<file path="src/rtl/demux_rr_dispatch.sv">
// rtl/demux_rr_dispatch.sv - round-robin dispatch stage feeding the 1-to-4 demux; optional DEMUX_DISPATCH_CNT_EN accept counters
module demux_rr_dispatch #(
    parameter int width = 8,
    parameter int snum  = 2,
    localparam int NCH  = 1 << snum
) (
    input  logic                 clk,
    input  logic                 rst_n,
    input  logic [width-1:0]     in_data,
    input  logic                 in_valid,
    output logic                 in_ready,
    input  logic [NCH-1:0]       ch_ready,
    output logic [width-1:0]     out_data,
    output logic [snum-1:0]      out_sel,
    output logic                 out_valid,
    output logic [NCH*8-1:0]     ch_cnt
);

    logic [snum-1:0] ptr;
    logic [snum-1:0] pick;
    logic [snum-1:0] cand;
    logic            found;
    logic            accept;
    logic            load;

    assign accept   = out_valid & ch_ready[out_sel];
    assign in_ready = ~out_valid | accept;
    assign load     = in_valid & in_ready;

    // First ready channel at or after ptr (wrapping); fall back to ptr when none is ready
    always_comb begin
        pick  = ptr;
        cand  = '0;
        found = 1'b0;
        for (int i = 0; i < NCH; i++) begin
            cand = ptr + snum'(i);
            if (!found && ch_ready[cand]) begin
                pick  = cand;
                found = 1'b1;
            end
        end
    end

    // Output word register: load on handshake, clear valid when drained, otherwise hold the choice
    always_ff @(posedge clk or negedge rst_n) begin
        if (!rst_n) begin
            out_valid <= 1'b0;
            out_data  <= '0;
            out_sel   <= '0;
            ptr       <= '0;
        end else if (load) begin
            out_valid <= 1'b1;
            out_data  <= in_data;
            out_sel   <= pick;
            ptr       <= pick + 1'b1;
        end else if (accept) begin
            out_valid <= 1'b0;
        end
    end

`ifdef DEMUX_DISPATCH_CNT_EN
    logic [7:0] cnt [NCH];

    // Per-channel saturating count of accepted words
    always_ff @(posedge clk or negedge rst_n) begin
        if (!rst_n) begin
            for (int k = 0; k < NCH; k++) cnt[k] <= '0;
        end else if (accept && cnt[out_sel] != 8'hFF) begin
            cnt[out_sel] <= cnt[out_sel] + 8'd1;
        end
    end

    // Flatten the counters onto the output bus, channel k in bits [8k+7:8k]
    always_comb begin
        ch_cnt = '0;
        for (int k = 0; k < NCH; k++) ch_cnt[8*k +: 8] = cnt[k];
    end
`else
    assign ch_cnt = '0;
`endif

endmodule

</file>
<file path="config.mk">
export PLATFORM = asap7
export DESIGN_NAME = demux_rr_dispatch
export DESIGN_NICKNAME = d
export VERILOG_FILES = /design/src/rtl/demux_rr_dispatch.sv
export SDC_FILE = /design/constraint.sdc
export NUM_CORES = 1
export LEC_CHECK = 0
export ABC_CLOCK_PERIOD_IN_PS = 190
export BUFFER_PORTS_ARGS = -buffer_cell BUFx2_ASAP7_75t_R
export CORE_MARGIN = 1
export CORE_UTILIZATION = 47
export CORNER = BC
export CTS_BUF_LIST = BUFx8_ASAP7_75t_R
export CTS_CLUSTER_SIZE = 24
export DETAILED_ROUTE_END_ITERATION = 12
export GPL_TIMING_DRIVEN = 0
export PLACE_DENSITY = 0.93
export SYNTH_ARGS = -nofsm -noshare
export SYNTH_HDL_FRONTEND = slang
export SYNTH_SLANG_ARGS = --single-unit
</file>
<file path="constraint.sdc">
# times in ps, capacitances in fF
create_clock -name clk -period 190 [get_ports clk]
set_input_delay 38 -clock clk [delete_from_list [all_inputs] [get_ports clk]]
set_output_delay 38 -clock clk [all_outputs]
set_load 10 [all_outputs]
</file>
==> out/metrics.csv, run 1 <==
metric,value,unit
status,"finished, violations left",
failing checks,negative setup slack,
DR WL M3,143,um
P per Cell Area,48000,nW/um2
final-report hold violation count,0,
total power,915,uW
Least-Margin Pin Slew,42.1,ps
M4 global-route usage,3.82,%
worst r2r src,out_sel[1],
post-detail-place hpwl,236,um
Critical-path top delay cell,DFFASRHQNx1,
height of the chip,7.29,um
RR Endpoint,out_data[5],
design area,19.1,um2
GR Util M2,12.1,%
cell count after synthesis,111,
# diodes,0,
gp weighted congestion,0.523,
placed cell count,218,
top-count cell post-synth,BUFx2,
P&R area growth vs syn,45.2,%
Yosys top cell by area,DFFASRHQNx1,
hold crit path type,in2async,
DR vias/cell,4.80,
Synth cell types,25,
M3 usage,14.1,%
Mapped Area,13.1,um2
global route overflow,0,
CTS tree,built,
Buffers on Ports,26,
core area,26.9,um2
"antenna viol nets, final",0,
Sink Count,13,
initial core utilization,48.9,%
largest net degree at the start of global routing,14,
Placement Cell Area,18.1,um2
vias,1079,
CTS Buf Count,3,
final wirelength,287,um
clock skew,0.942,ps
R2R setup slack,7,ps
unrepaired setup endpoints after global routing,true,
sequential share of the synthesized area,37.5,%
crit-path most repeated cell,BUFx6f,
relative slew slack,86.8,%
#FFs+latches synth,13,
Die X,7.29,um
DR iter-0 viols,10,
setup_tns,-22.6,ps
Finished Layout Cells,225,
Ports,59,
Synth Flop Type,DFFASRHQNx1,
CP max FO,3,
Worst Path Arrival,175,ps
CP Cell Sequence,OA211x2 -> OA21x2 -> BUFx6f -> INVx3 -> BUFx6f,
gr busiest metal,M3,
row count,19,
Leak Pwr,0.0101,uW
ys async rst share,100,%
nets,203,
synth top area cells,"DFFASRHQNx1 (38%), BUFx2 (18%), OA21x2 (10%), INVx1 (6.0%), OR3x1 (6.0%)",
setup violators final,1,
routed len/inst,1.28,um
max-slew violations,0,
max frequency,4700,MHz
die area,53.1,um2
Global Route Usage Sum,6.89,%
critical setup path kind,reg2out,
yosys warns,1,
Residual DRC,0,
root buf cell,BUFx8,
Max-Cap Viols,0,
area occupied by multi-input gates,4.59,um2
Reg2Reg Depth,7,
Fin Hold WS,7.86,ps
DRT Pass-1 Iters,3,
worst vdd ir,20600,uV
setup ws final,-22.6,ps
layout cell share with drive strength beyond 1,50.8,%
post-route M2 wirelength,81,um
clock slew seen by the registers of the worst setup and hold paths,9,ps
fin crit period,213,ps
Post-synth top cells,"BUFx2 (32), INVx1 (18), DFFASRHQNx1 (13), OA21x2 (13), OR3x1 (9)",
Clock Latency Late Sink,32,ps
register area,4.93,um2
Avg Inst Size Synth,0.118,um2
nature of the critical path endpoint,primary output,
maximum root-to-sink buffer count,2,
first-pass GRT wire length,456,um
"Req. time, crit path",152,ps
vias in the first global route,1105,
startpoint types,flip-flop,
routed wl M4,36,um
CP max stage delay,51,ps
Tcrit/Tclk final,112,%
fillcell total,147,
H-tree Lvls,1,
share of the synthesized area in the top cell type,37.5,%
-- kinds of logic (layout without fill, tap and decap cells) --
family	Yosys count	in the layout	synth area share, %
flip-flops	13	13	37.5
other	2	45	0.666
AND/OR/NAND/NOR	18	18	13.0
AO/OA/AOI/OAI	23	23	20.3
buffers and inverters	54	87	27.3
XOR/XNOR	1	1	1.22
-- metrics by stage --
step	util, %	setup WS, ps
4_1_cts	70.8	-22.1
2_1_floorplan	-	1.71
6_report	71.0	-22.6
3_3_place_gp	67.2	-9.12
3_5_place_dp	67.2	-10.3
5_1_grt	71.0	-26.7
-- worst max-delay path by stage --
stage / startpoint / endpoint / slack [ps] / depth (start not counted)
4_1_cts: out_sel[1] / in_ready / -22 / 6
5_1_grt: out_sel[0] / in_ready / -27 / 5
6_report: out_sel[0] / in_ready / -23 / 5
2_1_floorplan: out_sel[0] / in_ready / 2 / 5
3_5_place_dp: out_sel[0] / in_ready / -10 / 5
3_3_place_gp: out_sel[0] / in_ready / -9 / 5
-- sequential cells by signal, indices dropped and copies added, names as in the netlist --
signal     flops
out_sel        2
out_valid      1
ptr            2
out_data       8
-- layout by cell type (no fill, tap or decap), drive strengths merged --
cell        n
AO21        2
OR3        12
OA211       2
OR2         2
AO31        1
DFFASRHQN  13
NOR2        1
NAND2       2
TIELO      32
AND2        1
OAI21       1
INV        20
BUF        67
AO22        3
OA21       13
TIEHI      13
XNOR2       1
AO222       1
-- cell type report --
class	instances	area share, %
buffer	35	14.5
clock buffer	3	2.75
clock inverter	1	0.229
inverter	19	4.74
multi-input combinational	42	24.1
sequential	13	25.8
tap	38	5.81
tie	45	10.3
timing repair buffer	29	11.7
-- worst max-delay path: cells and delay by family, from the launching register on --
family | cells | cell delay (ps)
compound gates | 2 | 56
flops | 1 | 51
buf+inv | 3 | 33
-- routing by layer --
| metal | up-vias | part of all wire [%] |
|---|---|---|
| M1 | 427 | - |
| M3 | 97 | 50 |
| M4 | 38 | 13 |
| M5 | 0 | 9.1 |
| M6 | 0 | 0 |
| M7 | - | 0 |
| M2 | 517 | 28 |
-- power by group --
part	leakage (uW)	internal [uW]	total (uW)	switching, uW
Sequential	0.00158	182	213	30.3
Clock	0.000473	72.5	109	36.6
Combinational	0.00806	229	593	364
Total	0.0101	484	915	431
-- timing repair --
action / in CTS / in global routing
setup buffers: 3 / 0
pin swaps: 2 / 3
endpoints found under the hold margin: 0 / 0
hold buffers: 0 / 0
gates resized for setup: 4 / 1
setup endpoints to repair: 1 / 10
Note: power is estimated with default switching activity, not from simulation.
==> inputs of run 2 (changes only) <==
--- a/config.mk
+++ b/config.mk
@@ -15,6 +15,7 @@
 export DETAILED_ROUTE_END_ITERATION = 12
 export GPL_TIMING_DRIVEN = 0
 export PLACE_DENSITY = 0.93
+export SETUP_SLACK_MARGIN = 15.0
 export SYNTH_ARGS = -nofsm -noshare
 export SYNTH_HDL_FRONTEND = slang
 export SYNTH_SLANG_ARGS = --single-unit
==> run 2 against run 1 <==
Compared with the run above:
- the run still ends with negative setup slack unresolved
- first-iteration DRC count grew 10%
- clock-buffer cell count is the same
- flip-flop and latch count is the same
- sequential share of layout area shrank 0.71 points
- routed wire length grew 1.4%
- hold slack gained 0.80 ps
- sequential power is essentially flat
- total power grew 4.9%
- setup slack gained 0.18 ps
- fmax is essentially flat
- utilization grew 2.0 points
- largest cell class unchanged
- highest routed layer unchanged
==> out/metrics.csv, run 2 (same netlist as run 1, synthesis figures left out) <==
metric,value,unit,change
status,"finished, violations left",,
failing checks,negative setup slack,,
Worst Path Arrival,174,ps,about the same
clock skew,0.761,ps,-0.182 ps
Tcrit/Tclk final,112,%,about the same
Sink Count,13,,unchanged
clock slew seen by the registers of the worst setup and hold paths,9,ps,about the same
CTS tree,built,,
Die X,7.29,um,unchanged
CP Cell Sequence,OA211x2 -> OA21x2 -> BUFx6f -> INVx6 -> BUFx12f,,
P per Cell Area,48900,nW/um2,+2.0%
# diodes,0,,unchanged
DR vias/cell,4.83,,+0.79%
first-pass GRT wire length,461,um,+1.1%
final wirelength,291,um,+1.4%
unrepaired setup endpoints after global routing,true,,
largest net degree at the start of global routing,14,,unchanged
Buffers on Ports,26,,unchanged
H-tree Lvls,1,,unchanged
routed len/inst,1.28,um,about the same
core area,26.9,um2,unchanged
worst r2r src,out_sel[0],,
"commonest cells after routing, fill and taps aside","BUFx2 (57), TIELOx1 (32), INVx1 (18)",,
setup_tns,-22.4,ps,+0.179 ps
relative slew slack,86.7,%,-0.16 points
vias,1102,,+2.1%
row count,19,,unchanged
CP max stage delay,52,ps,about the same
die area,53.1,um2,unchanged
Ports,59,,unchanged
pre-CTS WS,-11.7,ps,-1.42 ps
height of the chip,7.29,um,unchanged
P&R area growth vs syn,49.3,%,
Least-Margin Pin Slew,42.6,ps,+0.503 ps
fin crit period,212,ps,-0.179 ps
CP max FO,3,,unchanged
nature of the critical path endpoint,primary output,,
DRT Pass-1 Iters,3,,unchanged
gp weighted congestion,0.520,,-0.55%
worst vdd ir,22300,uV,+8.2%
Reg with most FFs,out_data,,
DR iter-0 viols,11,,+1
vias in the first global route,1106,,+0.090%
Top Registers,"out_data (8), out_sel (2), ptr (2)",,
initial core utilization,48.9,%,unchanged
layout cell share with drive strength beyond 1,51.6,%,+0.78 points
nets,206,,+1.5%
RR Endpoint,out_data[1],,
setup violators final,1,,unchanged
startpoint types,flip-flop,,
maximum root-to-sink buffer count,2,,unchanged
"antenna viol nets, final",0,,unchanged
critical setup path kind,reg2out,,
max reg flops,8,,unchanged
Reg2Reg Depth,7,,unchanged
Leak Pwr,0.0107,uW,+5.5%
Global Route Usage Sum,7.06,%,+0.17 points
global route overflow,0,,unchanged
setup ws final,-22.4,ps,+0.179 ps
root buf cell,BUFx8,,
max frequency,4710,MHz,about the same
final-report hold violation count,0,,unchanged
Finished Layout Cells,228,,+1.3%
fillcell total,141,,-4.1%
Max-Cap Viols,0,,unchanged
Critical-path top delay cell,DFFASRHQNx1,,
R2R setup slack,0.4,ps,-7 ps
placed cell count,218,,unchanged
CTS Buf Count,3,,unchanged
"Req. time, crit path",152,ps,about the same
Residual DRC,0,,unchanged
hold crit path type,in2async,,
max-slew violations,0,,unchanged
post-detail-place hpwl,240,um,+1.7%
Clock Latency Late Sink,32,ps,about the same
"most common cell after layout, fill and taps aside",BUFx2,,
run 2: changes by cell type in the layout (fill, tap and decap cells not counted), sizes merged:
cell	before	now
BUF	67	70
run 2: final cells by class:
type / instances / area (um2) / share of cell area, %
inverters: 19 / 0.948 / 4.83
clock buffers: 3 / 0.525 / 2.68
repair buffers: 32 / 2.73 / 13.9
tie cells: 45 / 1.97 / 10.0
clock inverters: 1 / 0.0437 / 0.223
flip-flops and latches: 13 / 4.93 / 25.1
multi-input cells: 42 / 4.59 / 23.4
well taps: 38 / 1.11 / 5.65
plain buffers: 35 / 2.77 / 14.1
run 2: worst max-delay path: cells and delay by family, from the launching register on:
family                 cells  cell delay, ps
AO/OA/AOI/OAI              2              55
flip-flops                 1              52
buffers and inverters      3              33
run 2: per-stage QoR:
step | total power [uW] | area (um2) | hold slack [ps] | utilization, %
after floorplan | 686 | 15.1 | 21.1 | -
after global placement | 767 | 18.1 | 42.5 | 67.3
after detailed placement | 774 | 18.1 | 42.8 | 67.3
after CTS | 941 | 19.4 | 9.21 | 72.1
after global routing | 983 | 19.6 | 9.43 | 73.0
final | 959 | 19.6 | 8.66 | 73.0
run 2: worst max path at each step:
stage | start | end | slack (ps) | depth (start not counted)
finish | out_sel[0] | in_ready | -22 | 5
global route | out_sel[1] | in_ready | -26 | 6
CTS | out_sel[0] | in_ready | -22 | 5
detailed placement | out_sel[0] | in_ready | -12 | 5
global placement | out_sel[0] | in_ready | -11 | 5
floorplan | out_sel[0] | in_ready | 6 | 5
run 2: what timing repair did:
item	CTS	global route
hold buffers	0	0
setup buffers	3	2
endpoints found under the hold margin	0	0
gates resized for setup	9	2
setup endpoints to repair	10	14
pin swaps	3	2
cloned	1	0
run 2: report_power, final:
group,leakage [uW],internal (uW),total [uW],switching (uW)
clock,0.000473,72.5,108,35.5
combinational,0.00862,262,639,377
sequential,0.00158,182,212,30.1
run 2: metal layers:
metal	wire length (um)	up-vias	global-route usage [%]
M4	42	38	4.06
M1	-	433	-
M2	79	531	11.2
M5	29	0	4.82
M6	0	0	0
M7	0	-	0
M3	140	100	14.7
==> inputs of run 3 (changes only) <==
--- a/config.mk
+++ b/config.mk
@@ -5,7 +5,7 @@
 export SDC_FILE = /design/constraint.sdc
 export NUM_CORES = 1
 export LEC_CHECK = 0
-export ABC_CLOCK_PERIOD_IN_PS = 190
+export ABC_CLOCK_PERIOD_IN_PS = 240
 export BUFFER_PORTS_ARGS = -buffer_cell BUFx2_ASAP7_75t_R
 export CORE_MARGIN = 1
 export CORE_UTILIZATION = 47
@@ -14,7 +14,7 @@
 export CTS_CLUSTER_SIZE = 24
 export DETAILED_ROUTE_END_ITERATION = 12
 export GPL_TIMING_DRIVEN = 0
-export PLACE_DENSITY = 0.93
+export PLACE_DENSITY_LB_ADDON = 0.12
 export SETUP_SLACK_MARGIN = 15.0
 export SYNTH_ARGS = -nofsm -noshare
 export SYNTH_HDL_FRONTEND = slang
==> constraint.sdc (replaced) <==
# times in ps, capacitances in fF
create_clock -name clk -period 240 [get_ports clk]
set_input_delay 48 -clock clk [delete_from_list [all_inputs] [get_ports clk]]
set_output_delay 48 -clock clk [all_outputs]
set_load 10 [all_outputs]
==> run 3 against run 2 <==
Compared with the run above:
- the flow now finishes without violations
- sequential power shrank 21%
- final cell count shrank 0.88%
- routed wire length shrank 11%
- clock power shrank 20%
- highest routed layer unchanged
==> out/metrics.csv, run 3 (same netlist as run 1, synthesis figures left out) <==
metric,value,unit,change
Residual DRC,0,,unchanged
startpoint types,flip-flop,,
CP max FO,3,,unchanged
nature of the critical path endpoint,primary output,,
hold crit path type,in2async,,
Tcrit/Tclk final,92.4,%,
H-tree Lvls,1,,unchanged
clock slew seen by the registers of the worst setup and hold paths,10,ps,about the same
Reg with most FFs,out_data,,
gp weighted congestion,0.487,,-6.3%
setup_tns,0,ps,+22.4 ps
vias in the first global route,1041,,-5.9%
"commonest cells after routing, fill and taps aside","BUFx2 (57), TIELOx1 (32), INVx1 (18)",,
RR Endpoint,out_data[2],,
vias,1028,,-6.7%
Reg2Reg Depth,7,,unchanged
final wirelength,259,um,-11%
relative slew slack,86.8,%,+0.13 points
clock skew,0.971,ps,+0.211 ps
DRT Pass-1 Iters,2,,-1
fin crit period,222,ps,
Fin Hold WS,16.9,ps,+8.23 ps
"most common cell after layout, fill and taps aside",BUFx2,,
P&R area growth vs syn,44.9,%,
max frequency,4510,MHz,
die area,53.1,um2,unchanged
critical setup path kind,reg2out,,
Sink Count,13,,unchanged
"Req. time, crit path",192,ps,+40 ps
Top Registers,"out_data (8), out_sel (2), ptr (2)",,
height of the chip,7.29,um,unchanged
max-slew violations,0,,unchanged
Least-Margin Pin Slew,42.2,ps,-0.413 ps
Worst Path Arrival,174,ps,about the same
Leak Pwr,0.0101,uW,-5.7%
routed len/inst,1.15,um,-10%
layout cell share with drive strength beyond 1,50.5,%,-1.0 points
root buf cell,BUFx8,,
unrepaired setup endpoints after global routing,true,,
"antenna viol nets, final",0,,unchanged
Clock Latency Late Sink,32,ps,about the same
status,"finished, final reports clean",,
Global Route Usage Sum,6.01,%,-1.0 points
Max-Cap Viols,0,,unchanged
Buffers on Ports,26,,unchanged
post-detail-place hpwl,212,um,-12%
initial core utilization,48.9,%,unchanged
setup violators final,0,,-1
maximum root-to-sink buffer count,2,,unchanged
CTS tree,built,,
Die X,7.29,um,unchanged
max reg flops,8,,unchanged
core area,26.9,um2,unchanged
worst vdd ir,14500,uV,-35%
P per Cell Area,37900,nW/um2,-23%
row count,19,,unchanged
DR vias/cell,4.55,,-5.9%
nets,204,,-0.97%
# diodes,0,,unchanged
Ports,59,,unchanged
final-report hold violation count,0,,unchanged
CTS Buf Count,3,,unchanged
largest net degree at the start of global routing,14,,unchanged
R2R setup slack,39,ps,+38 ps
global route overflow,0,,unchanged
first-pass GRT wire length,401,um,-13%
DR iter-0 viols,3,,-8
worst r2r src,out_sel[0],,
[run 3: cell count changes in the layout (fill, tap and decap cells not counted), sizes merged]
cell  previous run  this run
BUF             70        68
[run 3: area by class of cell]
type                       count  area [um2]
tap                           38        1.11
multi-input combinational     42        4.53
clock buffer                   3       0.525
clock inverter                 1      0.0437
buffer                        35        2.71
fill                         151        7.83
timing repair buffer          30        2.32
tie                           45        1.97
inverter                      19       0.904
sequential                    13        4.93
[run 3: routing by layer]
| layer | wire [um] | global-route usage (%) | up-vias |
|---|---|---|---|
| M4 | 45 | 4.47 | 28 |
| M1 | - | - | 429 |
| M3 | 110 | 11.4 | 84 |
| M2 | 80 | 10.4 | 487 |
| M7 | 0 | 0 | - |
| M6 | 0 | 0 | 0 |
| M5 | 22 | 3.65 | 0 |
[run 3: worst max-delay path, stage by stage, from the launching register on]
cell and delay, ps:
DFFASRHQNx1 51, OA211x2 35, OA21x2 20, BUFx6f 14, INVx3 5, BUFx6f 15
[run 3: worst max path at each step]
stage                     to  cells past startpoint        start
finish              in_ready                      5   out_sel[0]
global route        in_ready                      6   out_sel[1]
CTS                 in_ready                      6   out_sel[1]
detailed placement  in_ready                      7  ch_ready[3]
global placement    in_ready                      7  ch_ready[0]
floorplan           in_ready                      5   out_sel[0]
[run 3: what timing repair did]
action,in CTS,in global routing
hold buffers,0,0
resized for setup,3,2
endpoints found under the setup margin,1,1
pin swaps,2,3
setup buffers,3,1
[run 3: power by group]
group / switching [uW] / leakage (uW) / internal (uW)
logic: 285 / 0.00801 / 183
registers: 23.6 / 0.00158 / 144
clock network: 28.8 / 0.000473 / 57.4
[run 3: per-stage QoR]
step                      setup WS [ps]  instances  utilization (%)  cell area [um2]  power [uW]
after floorplan                    25.2        154                -             15.0         537
after global placement             22.2        218             67.1             18.0         602
after detailed placement           22.2        218             67.1             18.0         604
after CTS                          15.2        225             70.4             18.9         714
after global routing               14.0        226             70.9             19.0         740
final                              18.1        226             70.9             19.0         721
